===== src/rtl/rf_alu_pipe.sv =====
// Two-stage register-file + ALU pipeline: ISSUE reads and forwards operands,
// EX computes, writes back and publishes the result through a valid/ready port.
module rf_alu_pipe #(
   parameter int unsigned WIDTH = 16,
   parameter int unsigned NREGS = 8,
   localparam int unsigned AW = $clog2(NREGS),
   localparam int unsigned HW = WIDTH / 2
) (
   input  logic             CLK,
   input  logic             CLR,
   input  logic             in_valid,
   output logic             in_ready,
   input  logic [3:0]       op,
   input  logic             set_flags,
   input  logic [AW-1:0]    rd,
   input  logic [AW-1:0]    rm,
   input  logic [AW-1:0]    rn,
   input  logic             use_imm,
   input  logic [HW-1:0]    imm,
   input  logic             ext_wr_en,
   input  logic [AW-1:0]    ext_wr_addr,
   input  logic [WIDTH-1:0] ext_wr_data,
   output logic [WIDTH-1:0] res,
   output logic             res_valid,
   input  logic             res_ready,
   output logic             N,
   output logic             Z,
   output logic             C,
   output logic             V
);

   localparam int unsigned SW = $clog2(WIDTH);

   localparam logic [3:0] OP_ADD = 4'd0;
   localparam logic [3:0] OP_ADC = 4'd1;
   localparam logic [3:0] OP_SUB = 4'd2;
   localparam logic [3:0] OP_SBC = 4'd3;
   localparam logic [3:0] OP_AND = 4'd4;
   localparam logic [3:0] OP_OR  = 4'd5;
   localparam logic [3:0] OP_XOR = 4'd6;
   localparam logic [3:0] OP_NOT = 4'd7;
   localparam logic [3:0] OP_SHL = 4'd8;
   localparam logic [3:0] OP_SHR = 4'd9;
   localparam logic [3:0] OP_MOV = 4'd10;
   localparam logic [3:0] OP_LHI = 4'd11;
   localparam logic [3:0] OP_LLI = 4'd12;
   localparam logic [3:0] OP_CMP = 4'd13;

   logic [WIDTH-1:0] rf [NREGS];

   logic             ex_valid;
   logic [3:0]       ex_op;
   logic [AW-1:0]    ex_rd;
   logic             ex_sf;
   logic [WIDTH-1:0] ex_a;
   logic [WIDTH-1:0] ex_b;
   logic [HW-1:0]    ex_imm;

   logic             ex_fire;
   logic             ex_wr;
   logic             accept;

   logic [AW-1:0]    b_addr;
   logic [WIDTH-1:0] a_fwd;
   logic [WIDTH-1:0] b_fwd;
   logic [WIDTH-1:0] opnd_b;

   logic [WIDTH-1:0] b_arith;
   logic             cin;
   logic [WIDTH:0]   sum;
   logic [SW-1:0]    shamt;
   logic [WIDTH-1:0] alu_res;
   logic             alu_c;
   logic             alu_v;
   logic             is_arith;
   logic             is_logic;

   // Handshake: EX drains when the result slot is free or being consumed
   assign ex_fire  = ex_valid & (~res_valid | res_ready);
   assign in_ready = ~ex_valid | ex_fire;
   assign accept   = in_valid & in_ready;
   assign ex_wr    = ex_fire & (ex_op <= OP_LLI);

   // Operand read with forwarding: EX writeback first, then the external port, then RF
   always_comb begin
      b_addr = (op == OP_LHI) ? rd : rn;
      a_fwd  = rf[rm];
      b_fwd  = rf[b_addr];
      if (ex_wr && (rm == ex_rd))
         a_fwd = alu_res;
      else if (ext_wr_en && (rm == ext_wr_addr))
         a_fwd = ext_wr_data;
      if (ex_wr && (b_addr == ex_rd))
         b_fwd = alu_res;
      else if (ext_wr_en && (b_addr == ext_wr_addr))
         b_fwd = ext_wr_data;
      opnd_b = (use_imm && (op != OP_LHI)) ? {HW'(0), imm} : b_fwd;
   end

   // EX-stage ALU; subtraction is A + ~B + carry-in so one adder serves all arithmetic
   always_comb begin
      b_arith = ex_b;
      cin     = 1'b0;
      case (ex_op)
         OP_ADC:         cin = C;
         OP_SUB, OP_CMP: begin b_arith = ~ex_b; cin = 1'b1; end
         OP_SBC:         begin b_arith = ~ex_b; cin = C;    end
         default:        cin = 1'b0;
      endcase
      sum   = {1'b0, ex_a} + {1'b0, b_arith} + {{WIDTH{1'b0}}, cin};
      alu_c = sum[WIDTH];
      alu_v = (ex_a[WIDTH-1] == b_arith[WIDTH-1]) && (sum[WIDTH-1] != ex_a[WIDTH-1]);
      shamt = ex_b[SW-1:0];
      case (ex_op)
         OP_ADD, OP_ADC, OP_SUB, OP_SBC, OP_CMP: alu_res = sum[WIDTH-1:0];
         OP_AND:  alu_res = ex_a & ex_b;
         OP_OR:   alu_res = ex_a | ex_b;
         OP_XOR:  alu_res = ex_a ^ ex_b;
         OP_NOT:  alu_res = ~ex_a;
         OP_SHL:  alu_res = ex_a << shamt;
         OP_SHR:  alu_res = ex_a >> shamt;
         OP_MOV:  alu_res = ex_a;
         OP_LHI:  alu_res = {ex_imm, ex_b[HW-1:0]};
         OP_LLI:  alu_res = {HW'(0), ex_imm};
         default: alu_res = '0;
      endcase
      is_arith = (ex_op <= OP_SBC) || (ex_op == OP_CMP);
      is_logic = (ex_op >= OP_AND) && (ex_op <= OP_SHR);
   end

   // Register file: external write first so a same-edge EX writeback overrides it
   always_ff @(posedge CLK) begin
      if (CLR) begin
         for (int unsigned i = 0; i < NREGS; i++)
            rf[AW'(i)] <= '0;
      end else begin
         if (ext_wr_en)
            rf[ext_wr_addr] <= ext_wr_data;
         if (ex_wr)
            rf[ex_rd] <= alu_res;
      end
   end

   // EX pipeline register: loads on accept, empties on fire, holds while stalled
   always_ff @(posedge CLK) begin
      if (CLR) begin
         ex_valid <= 1'b0;
         ex_op    <= '0;
         ex_rd    <= '0;
         ex_sf    <= 1'b0;
         ex_a     <= '0;
         ex_b     <= '0;
         ex_imm   <= '0;
      end else if (accept) begin
         ex_valid <= 1'b1;
         ex_op    <= op;
         ex_rd    <= rd;
         ex_sf    <= set_flags;
         ex_a     <= a_fwd;
         ex_b     <= opnd_b;
         ex_imm   <= imm;
      end else if (ex_fire) begin
         ex_valid <= 1'b0;
      end
   end

   // Result slot and condition flags, updated when EX completes
   always_ff @(posedge CLK) begin
      if (CLR) begin
         res       <= '0;
         res_valid <= 1'b0;
         N         <= 1'b0;
         Z         <= 1'b0;
         C         <= 1'b0;
         V         <= 1'b0;
      end else begin
         if (ex_fire) begin
            res       <= alu_res;
            res_valid <= 1'b1;
            if (is_arith && (ex_sf || (ex_op == OP_CMP))) begin
               N <= alu_res[WIDTH-1];
               Z <= (alu_res == '0);
               C <= alu_c;
               V <= alu_v;
            end else if (is_logic && ex_sf) begin
               N <= alu_res[WIDTH-1];
               Z <= (alu_res == '0);
            end
         end else if (res_ready) begin
            res_valid <= 1'b0;
         end
      end
   end

endmodule


===== config.mk =====
export PLATFORM = asap7
export DESIGN_NAME = rf_alu_pipe
export DESIGN_NICKNAME = d
export VERILOG_FILES = /design/src/rtl/rf_alu_pipe.sv
export SDC_FILE = /design/constraint.sdc
export NUM_CORES = 1
export LEC_CHECK = 0
export BUFFER_PORTS_ARGS = -buffer_cell BUFx2_ASAP7_75t_R
export CORE_MARGIN = 1
export CORE_UTILIZATION = 25
export CORNER = TC
export CTS_CLUSTER_DIAMETER = 15
export DETAILED_ROUTE_END_ITERATION = 10
export GPL_ROUTABILITY_DRIVEN = 0
export SLEW_MARGIN = 40
export SYNTH_ARGS = -nofsm -noshare
export SYNTH_HDL_FRONTEND = slang
export SYNTH_SLANG_ARGS = --single-unit

===== constraint.sdc =====
# times in ps, capacitances in fF
create_clock -name CLK -period 1022 [get_ports CLK]
set_input_delay 255.5 -clock CLK [delete_from_list [all_inputs] [get_ports CLK]]
set_output_delay 255.5 -clock CLK [all_outputs]
set_load 3 [all_outputs]

==> metrics, run 1 <==
mean area per synthesized cell 0.114 µm²; reg-to-reg slack, setup 151 ps; PostCTS Resize Cnt 0; Setup crit start ex_op[2]; min-delay src Z; cell area after synthesis 260 µm²; count of cell types in the netlist 50; Starting Density 0.251; Worst R2R Start ex_op[2]; most frequent cells in the layout OA211x2, OR3x1, DFFHQNx1; core footprint 1040 µm²; Worst path max stage delay 114 ps; RSZ-0062 raised after global routing no; # H-tree levels 4; Pins Over Slew Limit 0; Sink Count 198; initial DRC count 667; crit path max fanout 21; peak supply drop 1.45 mV; Routed Antenna Nets 0; IO Pins 69; CP arrival 938 ps; Root Driver BUFx8; Port Buffer Count 68; fin crit period 871 ps; die area 1170 µm²; drt drc 0; Layout Skew 13.0 ps; Ys Warns 1; DP Cell Count 2467; Routed WL 9160 µm; CP cell instances INVx1 -> OR3x1 -> AND2x4 -> XNOR2x1 -> AOI22x1 -> FAx1 -> AO221x1 -> AO31x2 -> AND4x1 -> AO21x1 -> AO221x1 -> OA211x2 -> AND5x1 -> AND5x2 -> AND5x1 -> AO32x2; Hold Buf Count CTS 0; cell family with most CP delay simple AND/OR/NAND/NOR gates; FP Rows 119; type of origin of the critical path flop; drt first pass iters 4; chip width 34.3 µm; Final Hold Fails 0; final worst path period share 0.852; post-synthesis cell count 2288; CP required 1089 ps; post-route insts no fill 2505; Design Power 812 µW; FF-to-FF path depth 16; GRT Total Usage 0.0896; Power per Cell Area 2980 nW/µm²; placed cell areas 261 µm²; via count 23110; Vias/cell 9.23; # fillers 4622; pin count of the biggest net entering global routing 63; final setup fails 0; hold worst-path end Z; TritonCTS Buffers 17; number of global-route vias before repair 18888; reg2reg end Z; Max Cap Viol 0; register area share after synthesis 0.222; Hold Path Depth 2; Most used DFF post-synth DFFHQNx1; total negative setup slack 0 ps; Wirelength per Cell 3.66 µm; Final #Nets 2242; commonest non-fill, non-tap cell in the layout OA211x2; Final Instance Area 272 µm²; Worst Setup End Kind flop; first-pass GRT wire length 12700 µm; Yosys reg bits 198; outcome finished, final reports clean; transition time of the tightest slew-check pin 195 ps; Slew HR 0.392; Antenna diodes 0; Hold Crit Class reg2reg; share of layout cells above drive strength 1 0.407; gr ovfl total 0; Post-CTS Setup Repair Bufs 0; CP max stage cell DFFHQNx1; Fmax achieved 1150 MHz; Syn Nets 2336; die height 34.3 µm; WP buf/inv 1; Clock transition at path regs 17 ps; crit path kind reg2reg; ys async rst share 0; Finished Core Util 0.263; Worst-Skew Late Latency 88 ps; Max Buffers Root-to-Sink 2; Area Overhead vs Synth 4.55%; static leakage 247 nW; CTS tree built; post-detail-place hpwl 6230 µm
## worst register-to-register path, stage by stage (launching register included)
cell and delay (ps):
DFFHQNx1 114, INVx1 83, OR3x1 90, AND2x4 63, XNOR2x1 32, AOI22x1 24, FAx1 59, AO221x1 44
AO31x2 25, AND4x1 40, AO21x1 28, AO221x1 25, OA211x2 59, AND5x1 58, AND5x2 41, AND5x1 41
AO32x2 30
## worst max-delay path by stage
stage / endpoint / slack (ps) / cells after the start
5_1_grt: Z / 136 / 16
3_5_place_dp: Z / 172 / 16
4_1_cts: Z / 174 / 16
2_1_floorplan: Z / 378 / 18
3_3_place_gp: Z / 183 / 16
6_report: Z / 151 / 16
## Yosys cell counts (2+ instances only)
cell type | number | share of area
OA211x2 | 338 | 0.15
AND2x4 | 2 | 0.0011
XNOR2x1 | 3 | 0.0020
NAND3x1 | 6 | 0.0037
AOI22x1 | 4 | 0.0022
OAI21x1 | 42 | 0.019
AO222x2 | 2 | 0.0013
AND4x1 | 15 | 0.0059
OA33x2 | 4 | 0.0022
AO221x1 | 8 | 0.0045
AND5x1 | 8 | 0.0036
OR3x1 | 233 | 0.078
OR4x1 | 30 | 0.012
OA22x2 | 14 | 0.0078
NOR3x1 | 3 | 0.0018
OA21x2 | 127 | 0.050
AOI21x1 | 129 | 0.058
XOR2x2 | 5 | 0.0031
AOI211x1 | 15 | 0.010
AO21x1 | 183 | 0.061
NOR2x1 | 55 | 0.018
DFFHQNx1 | 198 | 0.22
OR2x2 | 44 | 0.015
AOI221x1 | 2 | 0.0016
XNOR2x2 | 52 | 0.032
BUFx3 | 4 | 0.0013
AO22x1 | 17 | 0.0086
BUFx6f | 4 | 0.0022
AO31x2 | 4 | 0.0036
AO32x1 | 7 | 0.0031
AND2x2 | 145 | 0.049
OR5x1 | 4 | 0.0018
NAND2x1 | 146 | 0.049
OA222x2 | 7 | 0.0047
OA31x2 | 2 | 0.0017
AND3x1 | 35 | 0.012
INVx1 | 167 | 0.028
BUFx2 | 212 | 0.059
## cell type report
cell class              count  area, µm²  area share
multi-input cells        1701        179       0.656
flip-flops and latches    198       57.8       0.212
repair buffers            109       9.75      0.0358
well taps                 298       8.69      0.0319
inverters                 167       7.33      0.0269
clock buffers              21       6.74      0.0247
clock inverters            11       3.38      0.0124
## metal layers
layer | wire length, µm | vias up | global-route usage
M7 | 0 | - | 0
M6 | 3 | 2 | 0
M5 | 347 | 7 | 0.0253
M4 | 1190 | 238 | 0.0293
M3 | 4350 | 1912 | 0.176
M2 | 3280 | 12870 | 0.206
M1 | - | 8081 | -
## state kept, by name (all words and copies together), names as in the netlist
signal	cells
rf	128
ex_a	16
ex_b	16
res	16
ex_imm	8
ex_op	4
ex_rd	3
C	1
N	1
V	1
Z	1
ex_sf	1
ex_valid	1
res_valid	1
## power by group
| group | leakage, nW | total [mW] | internal (mW) | switching [mW] |
|---|---|---|---|---|
| sequential | 44.1 | 0.269 | 0.249 | 0.0204 |
| clock | 12.8 | 0.269 | 0.152 | 0.117 |
| combinational | 190 | 0.274 | 0.120 | 0.154 |
| total | 247 | 0.812 | 0.521 | 0.291 |
## per-stage QoR
step,hold WS [ps],worst slack (ps)
after CTS,73.1,174
after global placement,72.8,183
final,73.8,151
after global routing,74.5,136
after detailed placement,73.0,172
after floorplan,62.9,378
## cells by family (layout without fill, tap and decap cells)
| family | Yosys count | in the layout | share of synthesized area |
|---|---|---|---|
| AOI/OAI and AO/OA | 909 | 909 | 0.393 |
| xor gates and xnor gates | 60 | 60 | 0.0371 |
| adders and majority gates | 2 | 2 | 0.00129 |
| buffers and inverters | 389 | 308 | 0.0925 |
| DFF | 198 | 198 | 0.222 |
| and+or+nand+nor | 730 | 730 | 0.254 |
Power figures use the tool's default switching activity.
==> run 2, diff against run 1 <==
Clock period 1022 ps to 1004 ps, I/O delays scaled along.
==> metrics, run 2 (synthesis results as in run 1) <==
FP Rows 119 (unchanged); post-detail-place hpwl 6270 µm (+0.75%); Port Buffer Count 68 (unchanged); TritonCTS Buffers 17 (unchanged); Design Power 795 µW (-2.1%); Hold Crit Class reg2reg; drt drc 0 (unchanged); Max Buffers Root-to-Sink 2 (unchanged); Hold Path Depth 2 (unchanged); Layout Skew 9.60 ps (-3.36 ps); CP arrival 924 ps (-14 ps); die area 1170 µm² (unchanged); post-route insts no fill 2512 (+0.28%); commonest non-fill, non-tap cell in the layout OA211x2; M3 Usage GRT 0.178 (+0.00151); Starting Density 0.251 (unchanged); gr ovfl total 0 (unchanged); Final Hold Fails 0 (unchanged); Hold Buf Count CTS 0 (unchanged); type of origin of the critical path flop; share of layout cells above drive strength 1 0.409 (+0.00187); chip width 34.3 µm (unchanged); Wirelength per Cell 3.65 µm (-0.12%); CTS tree built; M2 GRT Util 0.209 (+0.00337); Post-CTS Setup Repair Bufs 0 (unchanged); DP Cell Count 2474 (+0.28%); Final #Nets 2249 (+0.31%); most frequent cells in the layout OA211x2, OR3x1, DFFHQNx1; CP max stage cell DFFHQNx1; Sink Count 198 (unchanged); core footprint 1040 µm² (unchanged); # H-tree levels 4 (unchanged); via count 23254 (+0.62%); Routed Antenna Nets 0 (unchanged); total negative setup slack 0 ps (unchanged); GRT Total Usage 0.0901 (+0.000486); Routed WL 9180 µm (+0.16%); Slew HR 0.395 (+0.00334); crit path kind reg2reg; PostCTS Resize Cnt 0 (unchanged); CP cell instances INVx1 -> OR3x1 -> AND2x4 -> XNOR2x1 -> AOI22x1 -> FAx1 -> AO221x1 -> AO31x2 -> AND4x1 -> AO21x1 -> AO221x1 -> OA211x2 -> AND5x1 -> AND5x2 -> AND5x1 -> AO32x2; max reg flops 128 (unchanged); number of global-route vias before repair 18790 (-0.52%); M4 global-route usage 0.0301 (+0.000808); transition time of the tightest slew-check pin 194 ps (-1.07 ps); outcome finished, final reports clean; static leakage 246 nW (-0.33%); GR peak layer M2; Worst Setup End Kind flop; crit path max fanout 21 (unchanged); Power per Cell Area 2940 nW/µm² (-1.6%); RSZ-0062 raised after global routing no; Worst path max stage delay 100 ps (-15 ps); largest register by flop count rf; Root Driver BUFx8; peak supply drop 1.30 mV (-11%); final setup fails 0 (unchanged); fin crit period 856 ps (-14.8 ps); CP required 1072 ps (-17 ps); drt first pass iters 4 (unchanged); FF-to-FF path depth 16 (unchanged); Fmax achieved 1170 MHz (+1.7%); IO Pins 69 (unchanged); Area Overhead vs Synth 3.97%; pin count of the biggest net entering global routing 70 (+11%); initial DRC count 756 (+13%); Max Cap Viol 0 (unchanged); Clock transition at path regs 16 ps (about the same); die height 34.3 µm (unchanged); Pins Over Slew Limit 0 (unchanged); final worst path period share 0.853 (about the same); Worst-Skew Late Latency 88 ps (about the same); Antenna diodes 0 (unchanged); first-pass GRT wire length 12700 µm (+0.23%); WP depth 16 (unchanged); cell family with most CP delay simple AND/OR/NAND/NOR gates; Vias/cell 9.26 (+0.34%); WP buf/inv 1 (unchanged)
==> run 2: cell type report <==
class / instances / area, µm²
Tap cell: 298 / 8.69
Multi-Input combinational cell: 1701 / 179
Clock buffer: 19 / 5.45
Clock inverter: 13 / 2.39
Fill cell: 4623 / 765
Sequential cell: 198 / 57.8
Timing Repair Buffer: 116 / 10.5
Inverter: 167 / 7.33
==> run 2: final timing paths <==
kind	slack, ps	endpoint	startpoint
worst max-delay path	148	Z	ex_op[3]
worst max register to register	148	Z	ex_op[3]
worst min register to register	74	Z	Z
worst min-delay path	74	Z	Z
==> run 2: metal layers <==
metal,wire [µm],vias to the layer above
M3,4320,2025
M5,303,2
M6,6,0
M2,3370,12928
M1,-,8092
M4,1170,207
M7,0,-
==> run 2: metrics by stage <==
stage	utilization	area, µm²	hold WS (ps)	setup WS (ps)
floorplan	-	260	62.9	360
global placement	0.251	260	74.5	178
detailed placement	0.253	262	73.5	165
CTS	0.260	270	73.5	163
global route	0.261	271	75.6	138
finish	0.261	271	74.2	148
==> run 2: tightest hold or removal path, cell delays in order (launching register included) <==
cell and delay (ps):
DFFHQNx1 48, INVx1 12, AO32x2 28
==> run 2: power by group <==
| part | switching [mW] | internal, mW | leakage [nW] |
|---|---|---|---|
| Combinational | 0.157 | 0.123 | 191 |
| Clock | 0.116 | 0.125 | 10.7 |
| Sequential | 0.0205 | 0.253 | 44.1 |
==> run 3, diff against run 2 <==
Settings changed: ABC_AREA set to 1.
==> metrics, run 3 <==
pin count of the biggest net entering global routing 61 (-13%); GRT Total Usage 0.0868 (-0.00334); commonest non-fill, non-tap cell in the layout AO21x1; Area Overhead vs Synth 5.23%; first-pass GRT wire length 11600 µm (-8.4%); Wirelength per Cell 3.28 µm (-10%); CP max stage cell DFFHQNx1; CP cell instances NOR2x2 -> NAND2x2 -> NAND2x2 -> NAND2x2 -> AOI21x1 -> INVx2 -> OAI21x1 -> FAx1 -> NOR2x1 -> NOR2x1 -> NAND2x1 -> NOR2x1 -> NAND2x1 -> NOR2x1 -> NAND3x1 -> NOR2x1 -> NAND2x1 -> NOR3x1 -> NAND2x1 -> NOR2x1 -> NAND2x1 -> AOI21x1; Syn Nets 2321 (-0.64%); drt drc 0 (unchanged); CP required 1084 ps (+12 ps); CP arrival 837 ps (-87 ps); max reg flops 128 (unchanged); DP Cell Count 2488 (+0.57%); Finished Core Util 0.267 (+0.00521); Port Buffer Count 68 (unchanged); number of global-route vias before repair 17623 (-6.2%); IO Pins 69 (unchanged); worst hold margin 66.2 ps (-7.99 ps); Antenna diodes 0 (unchanged); via count 21369 (-8.1%); Layout Skew 23.1 ps (+13.5 ps); most common cell in the netlist AO21x1; Root Driver BUFx8; post-synthesis cell count 2273 (-0.66%); sequential share of power 0.351 (+0.007); Power per Cell Area 2870 nW/µm² (-2.3%); final worst path period share 0.754 (-0.0985); Slew HR 0.421 (+0.0256); Clock transition at path regs 16 ps (about the same); Yosys reg bits 198 (unchanged); Most used DFF post-synth DFFHQNx1; final setup fails 0 (unchanged); Max Buffers Root-to-Sink 2 (unchanged); crit path kind reg2reg; chip width 33.4 µm (-2.6%); Synth top area share 0.234 (+0.0126); most frequent cells in the layout AO21x1, INVx1, DFFHQNx1; # fillers 4373 (-5.4%); initial DRC count 624 (-17%); Sink Count 198 (unchanged); Routed WL 8290 µm (-9.7%); die area 1110 µm² (-5.1%); Final WS setup 247 ps (+98.9 ps); drt first pass iters 5 (+1); ys async rst share 0 (unchanged); Hold Buf Count CTS 0 (unchanged); # H-tree levels 4 (unchanged); RSZ-0062 raised after global routing no; CTS tree built; Routed Antenna Nets 0 (unchanged); Post-CTS Setup Repair Bufs 0 (unchanged); type of origin of the critical path flop; share of layout cells above drive strength 1 0.181 (-0.228); total negative setup slack 0 ps (unchanged); Worst path max stage delay 86 ps (-14 ps); Ys Warns 1 (unchanged); die height 33.4 µm (-2.6%); top cells by count, synth AO21x1, INVx1, DFFHQNx1; register area share after synthesis 0.234 (+0.0126); post-route insts no fill 2526 (+0.56%); TritonCTS Buffers 17 (unchanged); gr ovfl total 0 (unchanged); PostCTS Resize Cnt 0 (unchanged); fin crit period 757 ps (-98.9 ps); static leakage 235 nW (-4.6%); outcome finished, final reports clean; transition time of the tightest slew-check pin 185 ps (-8.20 ps); Final #Nets 2273 (+1.1%); Worst-Skew Late Latency 96 ps (+9 ps); Pins Over Slew Limit 0 (unchanged); clock share of power 0.362 (+0.059); cell taking the most area after synthesis DFFHQNx1; Logic pwr share 0.286 (-0.067); internal power 487 µW (-2.9%); worst slack, placed 223 ps (+58.8 ps); Switching Share 0.345 (-0.0242); post-detail-place hpwl 5820 µm (-7.3%); cell area after synthesis 246 µm² (-5.4%); Hold Crit Class reg2reg; core footprint 972 µm² (-6.1%); Worst Setup End Kind flop; peak supply drop 1.43 mV (+10%); FP Rows 115 (-3.4%); largest register by flop count rf; Final Hold Fails 0 (unchanged); Starting Density 0.253 (+0.00194); CP dominant cell by count NOR2x1; cells taking the most area after synthesis DFFHQNx1, AO21x1, AO221x1; Max Cap Viol 0 (unchanged); Vias/cell 8.46 (-8.6%); count of cell types in the netlist 39 (-22%); crit path max fanout 23 (+9.5%); mean area per synthesized cell 0.108 µm² (-4.8%); Fmax achieved 1320 MHz (+13%); P_sw 257 µW (-13%)
## run 3: critical path: cells and delay by family (launching register included)
kind,cells,cell delay (ps)
compound gates,3,55
fa+ha+maj,1,65
buf+inv,1,17
flops,1,86
simple gates,17,509
## run 3: kinds of logic (layout without fill, tap and decap cells)
kind of cell,count (synthesis),count (layout),synth area share
compound gates,968,968,0.417
xor+xnor,23,23,0.0150
fa+ha+maj,4,4,0.00243
buf+inv,494,459,0.112
flops,198,198,0.234
simple gates,586,586,0.220
## run 3: per-layer routing
metal  wire (µm)  global-route usage
M2          3120               0.206
M3          3900               0.171
M4          1140              0.0330
M5           123              0.0118
M6             6                   0
M7             0                   0
## run 3: area by class of cell
cell class	count	area (µm²)	share of cell area
multi-input cells	1581	161	0.621
well taps	288	8.40	0.0324
inverters	320	14.3	0.0551
clock buffers	26	7.41	0.0286
flip-flops and latches	198	57.7	0.223
repair buffers	107	9.24	0.0357
clock inverters	6	1.12	0.00433
## run 3: stage by stage
| stage | area (µm²) | power (mW) |
|---|---|---|
| finish | 259 | 0.744 |
| global route | 259 | 0.759 |
| CTS | 258 | 0.740 |
| detailed placement | 249 | 0.477 |
| global placement | 249 | 0.477 |
| floorplan | 246 | 0.443 |
## run 3: power groups by stage
stage | clock (mW) | combinational (mW) | sequential, mW
2_1_floorplan | 0 | 0.179 | 0.264
3_3_place_gp | 0 | 0.208 | 0.269
3_5_place_dp | 0 | 0.208 | 0.269
4_1_cts | 0.269 | 0.209 | 0.262
5_1_grt | 0.277 | 0.221 | 0.262
6_report | 0.269 | 0.213 | 0.261
## run 3: final timing paths
check | to | slack [ps] | depth (start not counted) | from
setup reg to reg | Z | 247 | 22 | ex_op[3]
hold reg to reg | V | 66 | 2 | V
setup / recovery | Z | 247 | 22 | ex_op[3]
hold / removal | V | 66 | 2 | V
